$ cat config.mk
export PLATFORM = asap7
export DESIGN_NAME = uart_mmio_bridge
export DESIGN_NICKNAME = d
export VERILOG_FILES = /design/src/rtl/uart_mmio_pkg.sv /design/src/rtl/uart_mmio_arbiter.sv /design/src/rtl/uart_mmio_bridge.sv
export SDC_FILE = /design/constraint.sdc
export NUM_CORES = 1
export LEC_CHECK = 0
export BUFFER_PORTS_ARGS = -buffer_cell BUFx2_ASAP7_75t_R
export CAP_MARGIN = 15
export CORE_MARGIN = 1.5
export CORE_UTILIZATION = 48
export CORNER = BC
export DETAILED_ROUTE_END_ITERATION = 6
export GPL_TIMING_DRIVEN = 0
export HOLD_SLACK_MARGIN = 3.0
export PLACE_DENSITY = 0.85
export SLEW_MARGIN = 10
export SYNTH_ARGS = -nofsm -noshare
export SYNTH_HDL_FRONTEND = slang
export SYNTH_SLANG_ARGS = --single-unit
$ cat constraint.sdc
# times in ps, capacitances in fF
create_clock -name clk -period 175 [get_ports clk]
set_input_delay 26.25 -clock clk [delete_from_list [all_inputs] [get_ports clk]]
set_output_delay 26.25 -clock clk [all_outputs]
set_load 3 [all_outputs]
$ cat src/rtl/uart_mmio_pkg.sv
// Shared register-map constants and types for the UART memory-mapped bridge.
// Offsets index the 8-byte window; bit indices locate fields inside STATUS, CTRL and CLR.
package uart_mmio_pkg;

    localparam logic [2:0] OFF_TX_DATA  = 3'd0;
    localparam logic [2:0] OFF_RX_DATA  = 3'd1;
    localparam logic [2:0] OFF_STATUS   = 3'd2;
    localparam logic [2:0] OFF_CTRL     = 3'd3;
    localparam logic [2:0] OFF_CLR      = 3'd4;
    localparam logic [2:0] OFF_RX_COUNT = 3'd5;
    localparam logic [2:0] OFF_TX_COUNT = 3'd6;
    localparam logic [2:0] OFF_RSVD     = 3'd7;

    localparam int ST_RX_AVAIL   = 0;
    localparam int ST_TX_SPACE   = 1;
    localparam int ST_RX_DROP    = 2;
    localparam int ST_TX_OVF     = 3;
    localparam int ST_RX_UNF     = 4;

    localparam int CTRL_LOOPBACK_EN = 0;
    localparam int CTRL_RX_IRQ_EN   = 1;
    localparam int CTRL_ERR_IRQ_EN  = 2;

    localparam int CLR_RX_DROP   = 2;
    localparam int CLR_TX_OVF    = 3;
    localparam int CLR_RX_UNF    = 4;
    localparam int CLR_COUNTERS  = 7;

    // Field order puts loopback_en at bit 0 so a CTRL write maps straight onto the struct.
    typedef struct packed {
        logic err_irq_en;
        logic rx_irq_en;
        logic loopback_en;
    } ctrl_t;

    localparam ctrl_t CTRL_RESET = '{err_irq_en: 1'b0, rx_irq_en: 1'b0, loopback_en: 1'b1};

endpackage

$ cat src/rtl/uart_mmio_arbiter.sv
// Decides which agent owns the TX push and RX pop strobes in a given cycle.
// CPU accesses win; loopback only moves a byte when the CPU leaves both FIFOs alone.
module uart_mmio_arbiter (
    input  logic i_reset_n,
    input  logic i_cpuPush,
    input  logic i_cpuRxAccess,
    input  logic i_cpuPop,
    input  logic i_loopbackEn,
    input  logic i_rxEmpty,
    input  logic i_txFull,
    output logic o_txWriteEn,
    output logic o_txSelCpu,
    output logic o_rxReadEn
);

    logic w_loopbackMove;

    assign w_loopbackMove = i_loopbackEn & !i_rxEmpty & !i_txFull & !i_cpuPush & !i_cpuRxAccess;

    // Reset gating keeps the FIFOs untouched while the bridge registers are being initialised.
    assign o_txWriteEn = i_reset_n & (i_cpuPush | w_loopbackMove);
    assign o_rxReadEn  = i_reset_n & (i_cpuPop  | w_loopbackMove);
    assign o_txSelCpu  = i_cpuPush;

endmodule

$ cat src/rtl/uart_mmio_bridge.sv
// Memory-mapped front end between the core data port and the UART RX/TX FIFOs,
// with status/control/counter registers, sticky error flags and software-controlled loopback.
module uart_mmio_bridge
    import uart_mmio_pkg::*;
#(
    parameter int                  DATA_W    = 8,
    parameter int                  D_ADDR_W  = 12,
    parameter logic [D_ADDR_W-1:0] BASE_ADDR = 12'hFF8
) (
    input  logic                clk,
    input  logic                reset_n,
    input  logic [D_ADDR_W-1:0] data_addr,
    input  logic                write_enable,
    input  logic                read_enable,
    input  logic [DATA_W-1:0]   write_data,
    output logic [DATA_W-1:0]   read_data,
    output logic                int_mem_select,
    output logic                tx_fifo_write_en,
    output logic [DATA_W-1:0]   tx_fifo_write_data,
    input  logic                tx_fifo_full,
    output logic                rx_fifo_read_en,
    input  logic [DATA_W-1:0]   rx_fifo_read_data,
    input  logic                rx_fifo_empty,
    input  logic                rx_drop,
    output logic                irq
);

    if (BASE_ADDR[2:0] != 3'b000) begin : g_baseAlignCheck
        $error("uart_mmio_bridge: BASE_ADDR must be 8-byte aligned");
    end
    if (DATA_W < 8) begin : g_dataWidthCheck
        $error("uart_mmio_bridge: DATA_W must be at least 8");
    end

    logic              w_hit;
    logic [2:0]        w_off;
    logic              w_cpuPush;
    logic              w_cpuRxAccess;
    logic              w_cpuPop;
    logic              w_txOverflow;
    logic              w_rxUnderflow;
    logic              w_ctrlWr;
    logic              w_clrWr;
    logic              w_clrCounters;
    logic              w_txSelCpu;
    logic [DATA_W-1:0] w_readData;

    ctrl_t             r_ctrl;
    logic              r_rxDropSticky;
    logic              r_txOvfSticky;
    logic              r_rxUnfSticky;
    logic [DATA_W-1:0] r_rxCount;
    logic [DATA_W-1:0] r_txCount;
    logic              r_irq;

    assign w_hit = (data_addr[D_ADDR_W-1:3] == BASE_ADDR[D_ADDR_W-1:3]);
    assign w_off = data_addr[2:0];
    assign int_mem_select = !w_hit;

    assign w_cpuRxAccess = read_enable  & w_hit & (w_off == OFF_RX_DATA);
    assign w_cpuPop      = w_cpuRxAccess & !rx_fifo_empty;
    assign w_rxUnderflow = w_cpuRxAccess &  rx_fifo_empty;
    assign w_cpuPush     = write_enable & w_hit & (w_off == OFF_TX_DATA) & !tx_fifo_full;
    assign w_txOverflow  = write_enable & w_hit & (w_off == OFF_TX_DATA) &  tx_fifo_full;
    assign w_ctrlWr      = write_enable & w_hit & (w_off == OFF_CTRL);
    assign w_clrWr       = write_enable & w_hit & (w_off == OFF_CLR);
    assign w_clrCounters = w_clrWr & write_data[CLR_COUNTERS];

    uart_mmio_arbiter u_arbiter (
        .i_reset_n     (reset_n),
        .i_cpuPush     (w_cpuPush),
        .i_cpuRxAccess (w_cpuRxAccess),
        .i_cpuPop      (w_cpuPop),
        .i_loopbackEn  (r_ctrl.loopback_en),
        .i_rxEmpty     (rx_fifo_empty),
        .i_txFull      (tx_fifo_full),
        .o_txWriteEn   (tx_fifo_write_en),
        .o_txSelCpu    (w_txSelCpu),
        .o_rxReadEn    (rx_fifo_read_en)
    );

    assign tx_fifo_write_data = w_txSelCpu ? write_data : rx_fifo_read_data;

    always_comb begin
        w_readData = '0;
        unique case (w_off)
            OFF_RX_DATA:  w_readData = rx_fifo_empty ? '0 : rx_fifo_read_data;
            OFF_STATUS: begin
                w_readData[ST_RX_AVAIL] = !rx_fifo_empty;
                w_readData[ST_TX_SPACE] = !tx_fifo_full;
                w_readData[ST_RX_DROP]  = r_rxDropSticky;
                w_readData[ST_TX_OVF]   = r_txOvfSticky;
                w_readData[ST_RX_UNF]   = r_rxUnfSticky;
            end
            OFF_CTRL: begin
                w_readData[CTRL_LOOPBACK_EN] = r_ctrl.loopback_en;
                w_readData[CTRL_RX_IRQ_EN]   = r_ctrl.rx_irq_en;
                w_readData[CTRL_ERR_IRQ_EN]  = r_ctrl.err_irq_en;
            end
            OFF_RX_COUNT: w_readData = r_rxCount;
            OFF_TX_COUNT: w_readData = r_txCount;
            OFF_TX_DATA, OFF_CLR, OFF_RSVD: w_readData = '0;
            default:      w_readData = '0;
        endcase
    end

    assign read_data = w_hit ? w_readData : '0;

    // Sticky flags give set priority over a same-cycle CLR so no event is ever lost.
    always_ff @(posedge clk) begin
        if (!reset_n) begin
            r_ctrl         <= CTRL_RESET;
            r_rxDropSticky <= 1'b0;
            r_txOvfSticky  <= 1'b0;
            r_rxUnfSticky  <= 1'b0;
            r_rxCount      <= '0;
            r_txCount      <= '0;
            r_irq          <= 1'b0;
        end else begin
            if (w_ctrlWr) begin
                r_ctrl <= ctrl_t'(write_data[2:0]);
            end

            if (rx_drop) begin
                r_rxDropSticky <= 1'b1;
            end else if (w_clrWr && write_data[CLR_RX_DROP]) begin
                r_rxDropSticky <= 1'b0;
            end

            if (w_txOverflow) begin
                r_txOvfSticky <= 1'b1;
            end else if (w_clrWr && write_data[CLR_TX_OVF]) begin
                r_txOvfSticky <= 1'b0;
            end

            if (w_rxUnderflow) begin
                r_rxUnfSticky <= 1'b1;
            end else if (w_clrWr && write_data[CLR_RX_UNF]) begin
                r_rxUnfSticky <= 1'b0;
            end

            if (w_clrCounters) begin
                r_rxCount <= '0;
            end else if (rx_fifo_read_en) begin
                r_rxCount <= r_rxCount + DATA_W'(1);
            end

            if (w_clrCounters) begin
                r_txCount <= '0;
            end else if (tx_fifo_write_en) begin
                r_txCount <= r_txCount + DATA_W'(1);
            end

            r_irq <= (r_ctrl.rx_irq_en & !rx_fifo_empty) |
                     (r_ctrl.err_irq_en & (r_rxDropSticky | r_txOvfSticky | r_rxUnfSticky));
        end
    end

    assign irq = r_irq;

endmodule
==> impl_metrics.csv, run 1 <==
group,metric,value,unit
outcome,status,"finished, violations left",
outcome,failed_checks,"setup timing",
setup_path,crit_path_start_kind,"register",
placement,hpwl,482,um
setup_path,max_stage_delay,49,ps
timing,setup_tns,-246,ps
drt,wl_per_cell,2.06,um
drt,wl_m2,229,um
drt,via_per_inst,7.13,
run,maxCapViolCount,0,
clock_tree,cts_root_buffer,"BUFx2",
yosys,ys_warn_count,1,
drt,drt_pre_antenna_iters,4,
yosys,synth-main-ff-cell,"DFFHQNx1",
setup_path,worst-path-max-fanout,3,
cells_and_area,finalInstanceArea,35.3,sq um
yosys,synth_comb_area_leader,"compound AO/OA/AOI/OAI gates",
power,p_per_area,11700,mW/mm^2
setup_path,r2r_slack,1,ps
setup_path,timing.rr.start,"r_ctrl[0]$_SDFFE_PN1P_",
timing,max_freq,4.89,GHz
drt,vias,2418,
global_route,grt_usage,8.54,%
drt,wl_m3,324,um
drt,drt-total-wl,697,um
yosys,yosysTopAreaCell,"DFFHQNx1",
clock_tree,clock-sinks,23,
cells_and_area,insertedDiodeCount,0,
cells_and_area,post-route-util,74.5,%
global_route,grt_overflow,0,
setup_path,critical-path-top-delay-family,"flip-flops",
die,coreArea,47.4,sq um
clock_tree,clkTransAtPathRegs,31,ps
timing,worst_hold_slack,8.25,ps
placement,port-buffer-count,52,
yosys,syn_inst,201,
clock_tree,cts_made_buffers,3,
die,fp.dieH,10.1,um
clock_tree,h-tree-depth,1,
drt,drtAntennaViolNets,0,
timing,timing.final.crit_share,117,%
yosys,avgSynthCellArea,0.120,sq um
yosys,synth_top_area_share,27.9,%
yosys,synth_xor_area_share,1.33,%
cells_and_area,drive_gt1_share,59.2,%
placement,dpl_cell_area,29.5,sq um
hold_path,hold-path-endpoint,"r_ctrl[1]$_SDFFE_PN0P_",
yosys,synthAdderAreaFrac,0,%
yosys,synthTopCellsByCount,"AND2x2 (23), DFFHQNx1 (23), AO21x1 (17)",
global_route,grt_pass1_wl,1110,um
placement,gp_congestion,0.496,
setup_path,cp.required,149,ps
clock_tree,cts_tree,"built",
cells_and_area,area_growth,46.6,%
timing,period_needed,204,ps
timing,setup_viol,18,
timing,fin_worst_skew,2.50,ps
yosys,synth.distinct_cells,33,
setup_path,r2r_cells,6,
yosys,synth-simple-area-share,31.6,%
die,num_rows,25,
setup_path,end_kind,"output pin",
die,start_util,50.8,%
cells_and_area,stdcell_count,339,
clock_tree,clk_latency,37,ps
die,die_area,102,sq um
placement,numPlacedInstances,303,
timing,finalWorstSetupSlack,-29.3,ps
yosys,synth-seq-area-share,27.9,%
yosys,synth_seq_cells,23,
power,vdd_drop_max,4150,uV
setup_path,crit_slowest_cell,"DFFHQNx1",
die,die_width,10.1,um
yosys,syn-num-nets,236,
setup_path,r2r-end,"r_rxCount[0]$_SDFFE_PP0P_",
yosys,synth_area,24.1,sq um
timing,timing_worst_slew_pin_value,43.1,ps
setup_path,crit_cells,6,
drt,remaining_drc_errors,0,
timing,slew_headroom,86.5,%
die,pin_count,55,
timing,final_hold_viol_count,0,
yosys,async_reset_ff_share,0,%
hold_path,hold_start,"write_data[1]",
yosys,synth-compound-area-share,32.0,%
timing,slew_violations,0,
yosys,synth_area_leaders,"DFFHQNx1 (28%), AND2x2 (8.4%), OAI21x1 (6.3%)",
setup_path,cp_num_buf_inv,2,
setup_path,crit_arrival,178,ps
drt,m4_length,108,um
global_route,grt_pass1_vias,2304,
clock_tree,clockBufferDepth,2,
drt,dr.max_layer_used,"M5",
power,power_leakage,27.0,nW
drt,drt_iter0_drc,37,
global_route,grt_max_degree,13,
setup_path,path_cells,"INVx2 -> AND3x1 -> AO21x1 -> AO222x2 -> AND2x4 -> BUFx6f",
cells_and_area,nets,325,
hold_path,hold_class,"input pin to register",
timing,rsz0062_at_grt,"yes",
setup_path,critPathKind,"register to output pin",
hold_path,hold-path-cell-count,2,
-- worst register-to-register path: stages (launching register included) --
cell and delay, ps:
DFFHQNx1 43, OR3x1 22, AO21x2 23, BUFx6f 15
OA22x2 25, XNOR2x2 24, AND2x2 14
-- worst max-delay path by stage --
stage                               from                         to
5_1_grt        r_rxCount[0]$_SDFFE_PP0P_               read_data[0]
6_report       r_rxCount[0]$_SDFFE_PP0P_               read_data[0]
4_1_cts        r_rxCount[4]$_SDFFE_PP0P_               read_data[4]
3_3_place_gp                write_enable  r_rxCount[0]$_SDFFE_PP0P_
2_1_floorplan              data_addr[10]  r_rxCount[0]$_SDFFE_PP0P_
3_5_place_dp                write_enable  r_rxCount[0]$_SDFFE_PP0P_
-- per-stage QoR --
stage | power (mW) | worst slack (ps)
after global routing | 0.418 | -32.9
after detailed placement | 0.299 | -40.7
after CTS | 0.402 | -25.9
final | 0.411 | -29.3
after global placement | 0.299 | -41.7
after floorplan | 0.267 | -21.0
-- where the power goes --
part           switching [mW]  total, mW  internal, mW
logic                  0.0531      0.113        0.0595
registers             0.00199      0.202         0.200
clock network          0.0662     0.0970        0.0308
-- cell families (layout without fill, tap and decap cells) --
group | count (synthesis) | count (layout)
AND/OR/NAND/NOR | 83 | 83
AO/OA/AOI/OAI | 66 | 67
buffers and inverters | 27 | 114
flip-flops | 23 | 23
XOR/XNOR | 2 | 2
-- state kept, by name, indices dropped and copies added, names as in the netlist --
| register | count |
|---|---|
| r_ctrl | 3 |
| r_rxUnfSticky | 1 |
| r_txCount | 8 |
| r_txOvfSticky | 1 |
| r_rxCount | 8 |
| r_rxDropSticky | 1 |
| irq | 1 |
-- routing by layer --
layer,track usage (%),up-vias
M1,-,909
M2,18.0,1233
M3,17.6,242
M4,3.10,34
M5,2.67,0
M6,0,0
M7,0,-
-- final cells by class --
cell class / count / area (sq um)
Fill cell: 224 / 12.1
Timing Repair Buffer: 85 / 8.30
Tap cell: 50 / 1.46
Multi-Input combinational cell: 152 / 16.7
Clock buffer: 4 / 0.292
Sequential cell: 23 / 6.75
Inverter: 16 / 0.846
Buffer: 9 / 0.991
-- cells in the final DEF, fill, tap and decap left out, types with 6 or more instances in the layout --
| master | count |
|---|---|
| AND2x2 | 15 |
| AND2x4 | 8 |
| AND3x1 | 11 |
| AO21x1 | 16 |
| BUFx2 | 31 |
| BUFx3 | 43 |
| BUFx6f | 21 |
| DFFHQNx1 | 20 |
| INVx1 | 8 |
| INVx2 | 6 |
| NAND2x1 | 11 |
| OA211x2 | 9 |
| OAI21x1 | 13 |
| OAI22x1 | 7 |
| OR2x2 | 6 |
| OR3x1 | 8 |
-- repair_timing --
action,in CTS,in global routing
endpoints found under the hold margin,1,0
hold buffers,1,0
pin swaps,29,15
resized for setup,72,7
setup buffers,27,5
setup endpoints to repair,23,29
gates cloned,1,0
Power figures use the tool's default switching activity.
==> run 2: changes to the inputs <==
SETUP_SLACK_MARGIN = 30.0   (was not set)
==> impl_metrics.csv, run 2 (synthesis gave the netlist of run 1 again) <==
group,metric,value,unit
cells_and_area,mostFrequentLayoutCell,"BUFx2",
drt,remaining_drc_errors,0,
global_route,grt_usage,8.10,%
drt,drt_iter0_drc,58,
drt,drtAntennaViolNets,0,
power,p_int,0.368,mW
placement,hpwl,485,um
clock_tree,clockBufferDepth,2,
drt,wl_m3,336,um
timing,setup_tns,-257,ps
global_route,grt_overflow,0,
outcome,status,"finished, violations left",
run,maxCapViolCount,0,
die,start_util,50.8,%
placement,port-buffer-count,52,
clock_tree,clk_latency,39,ps
power,power_leakage,28.5,nW
placement,gp_congestion,0.556,
timing,timing.final.crit_share,119,%
drt,wl_m2,223,um
die,fp.dieH,10.1,um
placement,numPlacedInstances,303,
timing,setup_viol,21,
clock_tree,h-tree-depth,1,
timing,period_needed,209,ps
cells_and_area,drive_gt1_share,62.6,%
setup_path,cp.required,149,ps
power,switching_share,25.9,%
timing,rsz0062_at_grt,"yes",
die,pin_count,55,
timing,finalWorstSetupSlack,-33.6,ps
setup_path,end_kind,"output pin",
power,vdd_drop_max,4840,uV
clock_tree,cts_root_buffer,"BUFx2",
power,p_clk_share,34.6,%
power,p_sw,0.129,mW
power,pwr-share-comb,24.9,%
clock_tree,cts_made_buffers,3,
placement,dpl_cell_area,30.7,sq um
setup_path,critPathKind,"register to output pin",
global_route,grt_pass1_vias,2233,
drt,drt-total-wl,686,um
clock_tree,clock-sinks,23,
setup_path,crit_arrival,182,ps
cells_and_area,finalInstanceArea,36.5,sq um
timing,final_hold_viol_count,0,
drt,dr.max_layer_used,"M5",
die,die_area,102,sq um
drt,wl_per_cell,2.02,um
power,seqPwrFrac,40.6,%
die,die_width,10.1,um
cells_and_area,stdcell_count,339,
timing,max_freq,4.79,GHz
setup_path,worst-path-max-fanout,3,
cells_and_area,nets,325,
timing,timing_worst_slew_pin_value,45.3,ps
placement,dpl_worst_slack,-42.2,ps
die,coreArea,47.4,sq um
cells_and_area,insertedDiodeCount,0,
setup_path,crit_path_start_kind,"register",
hold_path,hold_class,"input pin to register",
clock_tree,cts_tree,"built",
drt,m4_length,83,um
drt,drt_pre_antenna_iters,2,
cells_and_area,post-route-util,77.0,%
timing,slew_headroom,85.8,%
cells_and_area,reg_top3,"r_rxCount (8), r_txCount (8), r_ctrl (3)",
cells_and_area,layout_common_cells,"BUFx2 (33), BUFx6f (31), BUFx3 (31), DFFHQNx1 (21), AND2x2 (18)",
timing,slew_violations,0,
power,p_per_area,13600,mW/mm^2
die,num_rows,25,
drt,via_per_inst,6.97,
cells_and_area,area_growth,51.6,%
global_route,grt_max_degree,15,
timing,fin_worst_skew,4.50,ps
global_route,grt_pass1_wl,1060,um
drt,vias,2362,
outcome,failed_checks,"setup timing",
clock_tree,clkTransAtPathRegs,35,ps
==> run 2: per-stage QoR <==
step | power (mW) | hold slack [ps]
after floorplan | 0.275 | 31.8
after global placement | 0.307 | 43.7
after detailed placement | 0.308 | 43.7
after CTS | 0.488 | 7.14
after global routing | 0.504 | 6.13
final | 0.496 | 5.46
==> run 2: layer usage <==
| metal | GRT usage [%] | vias to the layer above |
|---|---|---|
| M1 | - | 906 |
| M2 | 16.3 | 1220 |
| M3 | 17.2 | 193 |
| M4 | 2.54 | 43 |
| M5 | 3.17 | 0 |
| M6 | 0 | 0 |
| M7 | 0 | - |
==> run 2: worst paths after layout <==
kind | startpoint | end | slack [ps] | cells after the start
worst min-delay path | write_data[1] | r_ctrl[1]$_SDFFE_PN0P_ | 5 | 2
worst min register to register | r_txCount[4]$_SDFFE_PP0P_ | r_txCount[4]$_SDFFE_PP0P_ | 51 | 2
worst max register to register | r_txCount[2]$_SDFFE_PP0P_ | r_txCount[7]$_SDFFE_PP0P_ | -5 | 6
worst max-delay path | r_txCount[4]$_SDFFE_PP0P_ | read_data[4] | -34 | 5
==> run 2: critical path, stage by stage, from the launching register on <==
cell and delay [ps]:
DFFHQNx1 51, NAND2x1 9, AO33x2 28, AO21x1 16
OA211x2 26, BUFx6f 14
==> run 2: area by class of cell <==
| class | instances | area, sq um |
|---|---|---|
| Inverter | 16 | 0.919 |
| Tap cell | 50 | 1.46 |
| Timing Repair Buffer | 84 | 8.53 |
| Sequential cell | 23 | 6.74 |
| Buffer | 11 | 1.53 |
| Fill cell | 193 | 10.9 |
| Multi-Input combinational cell | 151 | 16.7 |
| Clock buffer | 4 | 0.656 |
==> run 2: what timing repair did <==
item / 4_1_cts / 5_1_grt
setup buffers: 24 / 6
gates resized for setup: 62 / 13
hold endpoints to repair: 1 / 0
pin swaps: 36 / 26
setup endpoints to repair: 36 / 34
cloned: 1 / 0
hold buffers: 1 / 0
==> run 2: power by group through the flow <==
stage | logic [mW] | clock network (mW) | registers (mW)
final | 0.123 | 0.172 | 0.201
after global routing | 0.127 | 0.175 | 0.202
after CTS | 0.118 | 0.169 | 0.201
after detailed placement | 0.0978 | 0 | 0.210
after global placement | 0.0972 | 0 | 0.210
after floorplan | 0.0656 | 0 | 0.210
==> run 3: changes to the inputs <==
CORE_UTILIZATION = 50   (was 48)
clock period = 220 ps   (was 175 ps; I/O delays follow)
==> impl_metrics.csv, run 3 (synthesis gave the netlist of run 1 again) <==
group,metric,value,unit
die,coreArea,46.7,sq um
setup_path,r2r_slack,35,ps
cells_and_area,insertedDiodeCount,0,
drt,drt_iter0_drc,28,
timing,slew_headroom,86.7,%
timing,setup_viol,0,
cells_and_area,nFillCells,212,
cells_and_area,mostFrequentLayoutCell,"BUFx2",
timing,fin_worst_skew,3.46,ps
timing,period_needed,209,ps
setup_path,worst-path-max-fanout,2,
drt,remaining_drc_errors,0,
drt,vias,2316,
drt,drtAntennaViolNets,0,
die,die_area,98.8,sq um
setup_path,crit_arrival,176,ps
clock_tree,clock-sinks,23,
setup_path,crit_path_start_kind,"register",
die,num_rows,25,
setup_path,r2r-end,"r_txCount[7]$_SDFFE_PP0P_",
cells_and_area,stdcell_count,330,
timing,slew_violations,0,
global_route,grt_usage,8.08,%
hold_path,hold_start,"rx_drop",
drt,wl_per_cell,1.99,um
outcome,status,"completed",
clock_tree,clk_latency,37,ps
global_route,grt_overflow,0,
cells_and_area,area_growth,43.8,%
cells_and_area,reg_top3,"r_rxCount (8), r_txCount (8), r_ctrl (3)",
timing,timing.final.crit_share,94.9,%
die,die_width,9.94,um
setup_path,path_cells,"NAND2x1 -> AO33x2 -> AO21x1 -> OA211x2 -> BUFx6f",
cells_and_area,layout_common_cells,"BUFx2 (36), BUFx3 (31), DFFHQNx1 (21), BUFx6f (19)",
placement,gp_congestion,0.525,
setup_path,cp_num_buf_inv,1,
timing,timing_worst_slew_pin_value,42.7,ps
power,vdd_drop_max,3530,uV
global_route,grt_pass1_vias,2178,
setup_path,timing.rr.start,"r_txCount[0]$_SDFFE_PP0P_",
placement,numPlacedInstances,303,
hold_path,hold-path-cell-count,2,
setup_path,max_stage_delay,46,ps
clock_tree,clockBufferDepth,2,
setup_path,cp.required,187,ps
clock_tree,cts_made_buffers,3,
clock_tree,clkTransAtPathRegs,28,ps
die,pin_count,55,
clock_tree,h-tree-depth,1,
setup_path,end_kind,"output pin",
clock_tree,cts_root_buffer,"BUFx2",
placement,port-buffer-count,52,
setup_path,crit_slowest_cell,"DFFHQNx1",
cells_and_area,finalInstanceArea,34.6,sq um
clock_tree,cts_tree,"built",
drt,via_per_inst,7.02,
power,power_leakage,25.6,nW
die,fp.dieH,9.94,um
hold_path,hold_class,"input pin to register",
placement,dpl_cell_area,29.5,sq um
timing,final_hold_viol_count,0,
setup_path,crit_cells,5,
setup_path,r2r_cells,7,
cells_and_area,nets,316,
die,start_util,51.6,%
power,finalPower,0.328,mW
placement,hpwl,488,um
timing,setup_tns,0,ps
global_route,grt_max_degree,13,
setup_path,critPathKind,"register to output pin",
power,p_per_area,9460,mW/mm^2
hold_path,hold-path-endpoint,"r_rxDropSticky$_SDFFE_PN0P_",
timing,max_freq,4.79,GHz
clock_tree,ctsHoldBuffers,0,
drt,drt_pre_antenna_iters,4,
timing,rsz0062_at_grt,"yes",
cells_and_area,drive_gt1_share,57.5,%
global_route,grt_pass1_wl,1030,um
drt,drt-total-wl,656,um
setup_path,critical-path-top-delay-family,"compound AO/OA/AOI/OAI gates",
run,maxCapViolCount,0,
run 3: cell types whose count changed in the layout (fill, tap and decap cells not counted), sizes merged:
cell  change
BUF       -9
run 3: worst max-delay path by stage:
stage	endpoint	start	slack, ps
floorplan	r_rxCount[0]$_SDFFE_PP0P_	data_addr[10]	17
global placement	rx_fifo_read_en	write_enable	-8
detailed placement	rx_fifo_read_en	write_enable	-8
CTS	read_data[4]	r_rxCount[4]$_SDFFE_PP0P_	11
global route	read_data[4]	r_rxCount[4]$_SDFFE_PP0P_	7
finish	read_data[4]	r_rxUnfSticky$_SDFFE_PN0P_	11
run 3: layout make-up:
cell class / count / area [sq um] / share of cell area, %
flip-flops and latches: 23 / 6.74 / 19.5
repair buffers: 75 / 7.57 / 21.9
plain buffers: 11 / 1.30 / 3.75
multi-input cells: 151 / 16.4 / 47.4
inverters: 16 / 0.875 / 2.53
well taps: 50 / 1.46 / 4.21
clock buffers: 4 / 0.292 / 0.842
run 3: through the flow:
step	util [%]	hold slack (ps)	setup WS, ps
final	74.2	9.45	11.3
after global routing	74.2	8.35	6.74
after CTS	72.0	8.46	10.6
after detailed placement	63.2	49.9	-8.31
after global placement	63.2	49.9	-7.68
after floorplan	-	38.6	17.2
run 3: layer usage:
layer  share of wire, %  wire length, um  vias up  track usage, %
M4                   11               69       41            1.85
M2                   32              211     1191            16.1
M1                    -                -      888               -
M7                    0                0        -               0
M6                    0                0        0               0
M3                   52              338      196            17.8
M5                  5.6               37        0            3.15
run 3: report_power, final:
group | switching (mW) | internal (mW) | total, mW
Sequential | 0.00143 | 0.159 | 0.160
Combinational | 0.0421 | 0.0501 | 0.0922
Clock | 0.0507 | 0.0245 | 0.0751
Total | 0.0942 | 0.233 | 0.328
run 3: repair_timing:
item	in CTS	in global routing
endpoints found under the setup margin	18	21
pin swaps	22	17
gates resized for setup	59	20
setup buffers	21	2
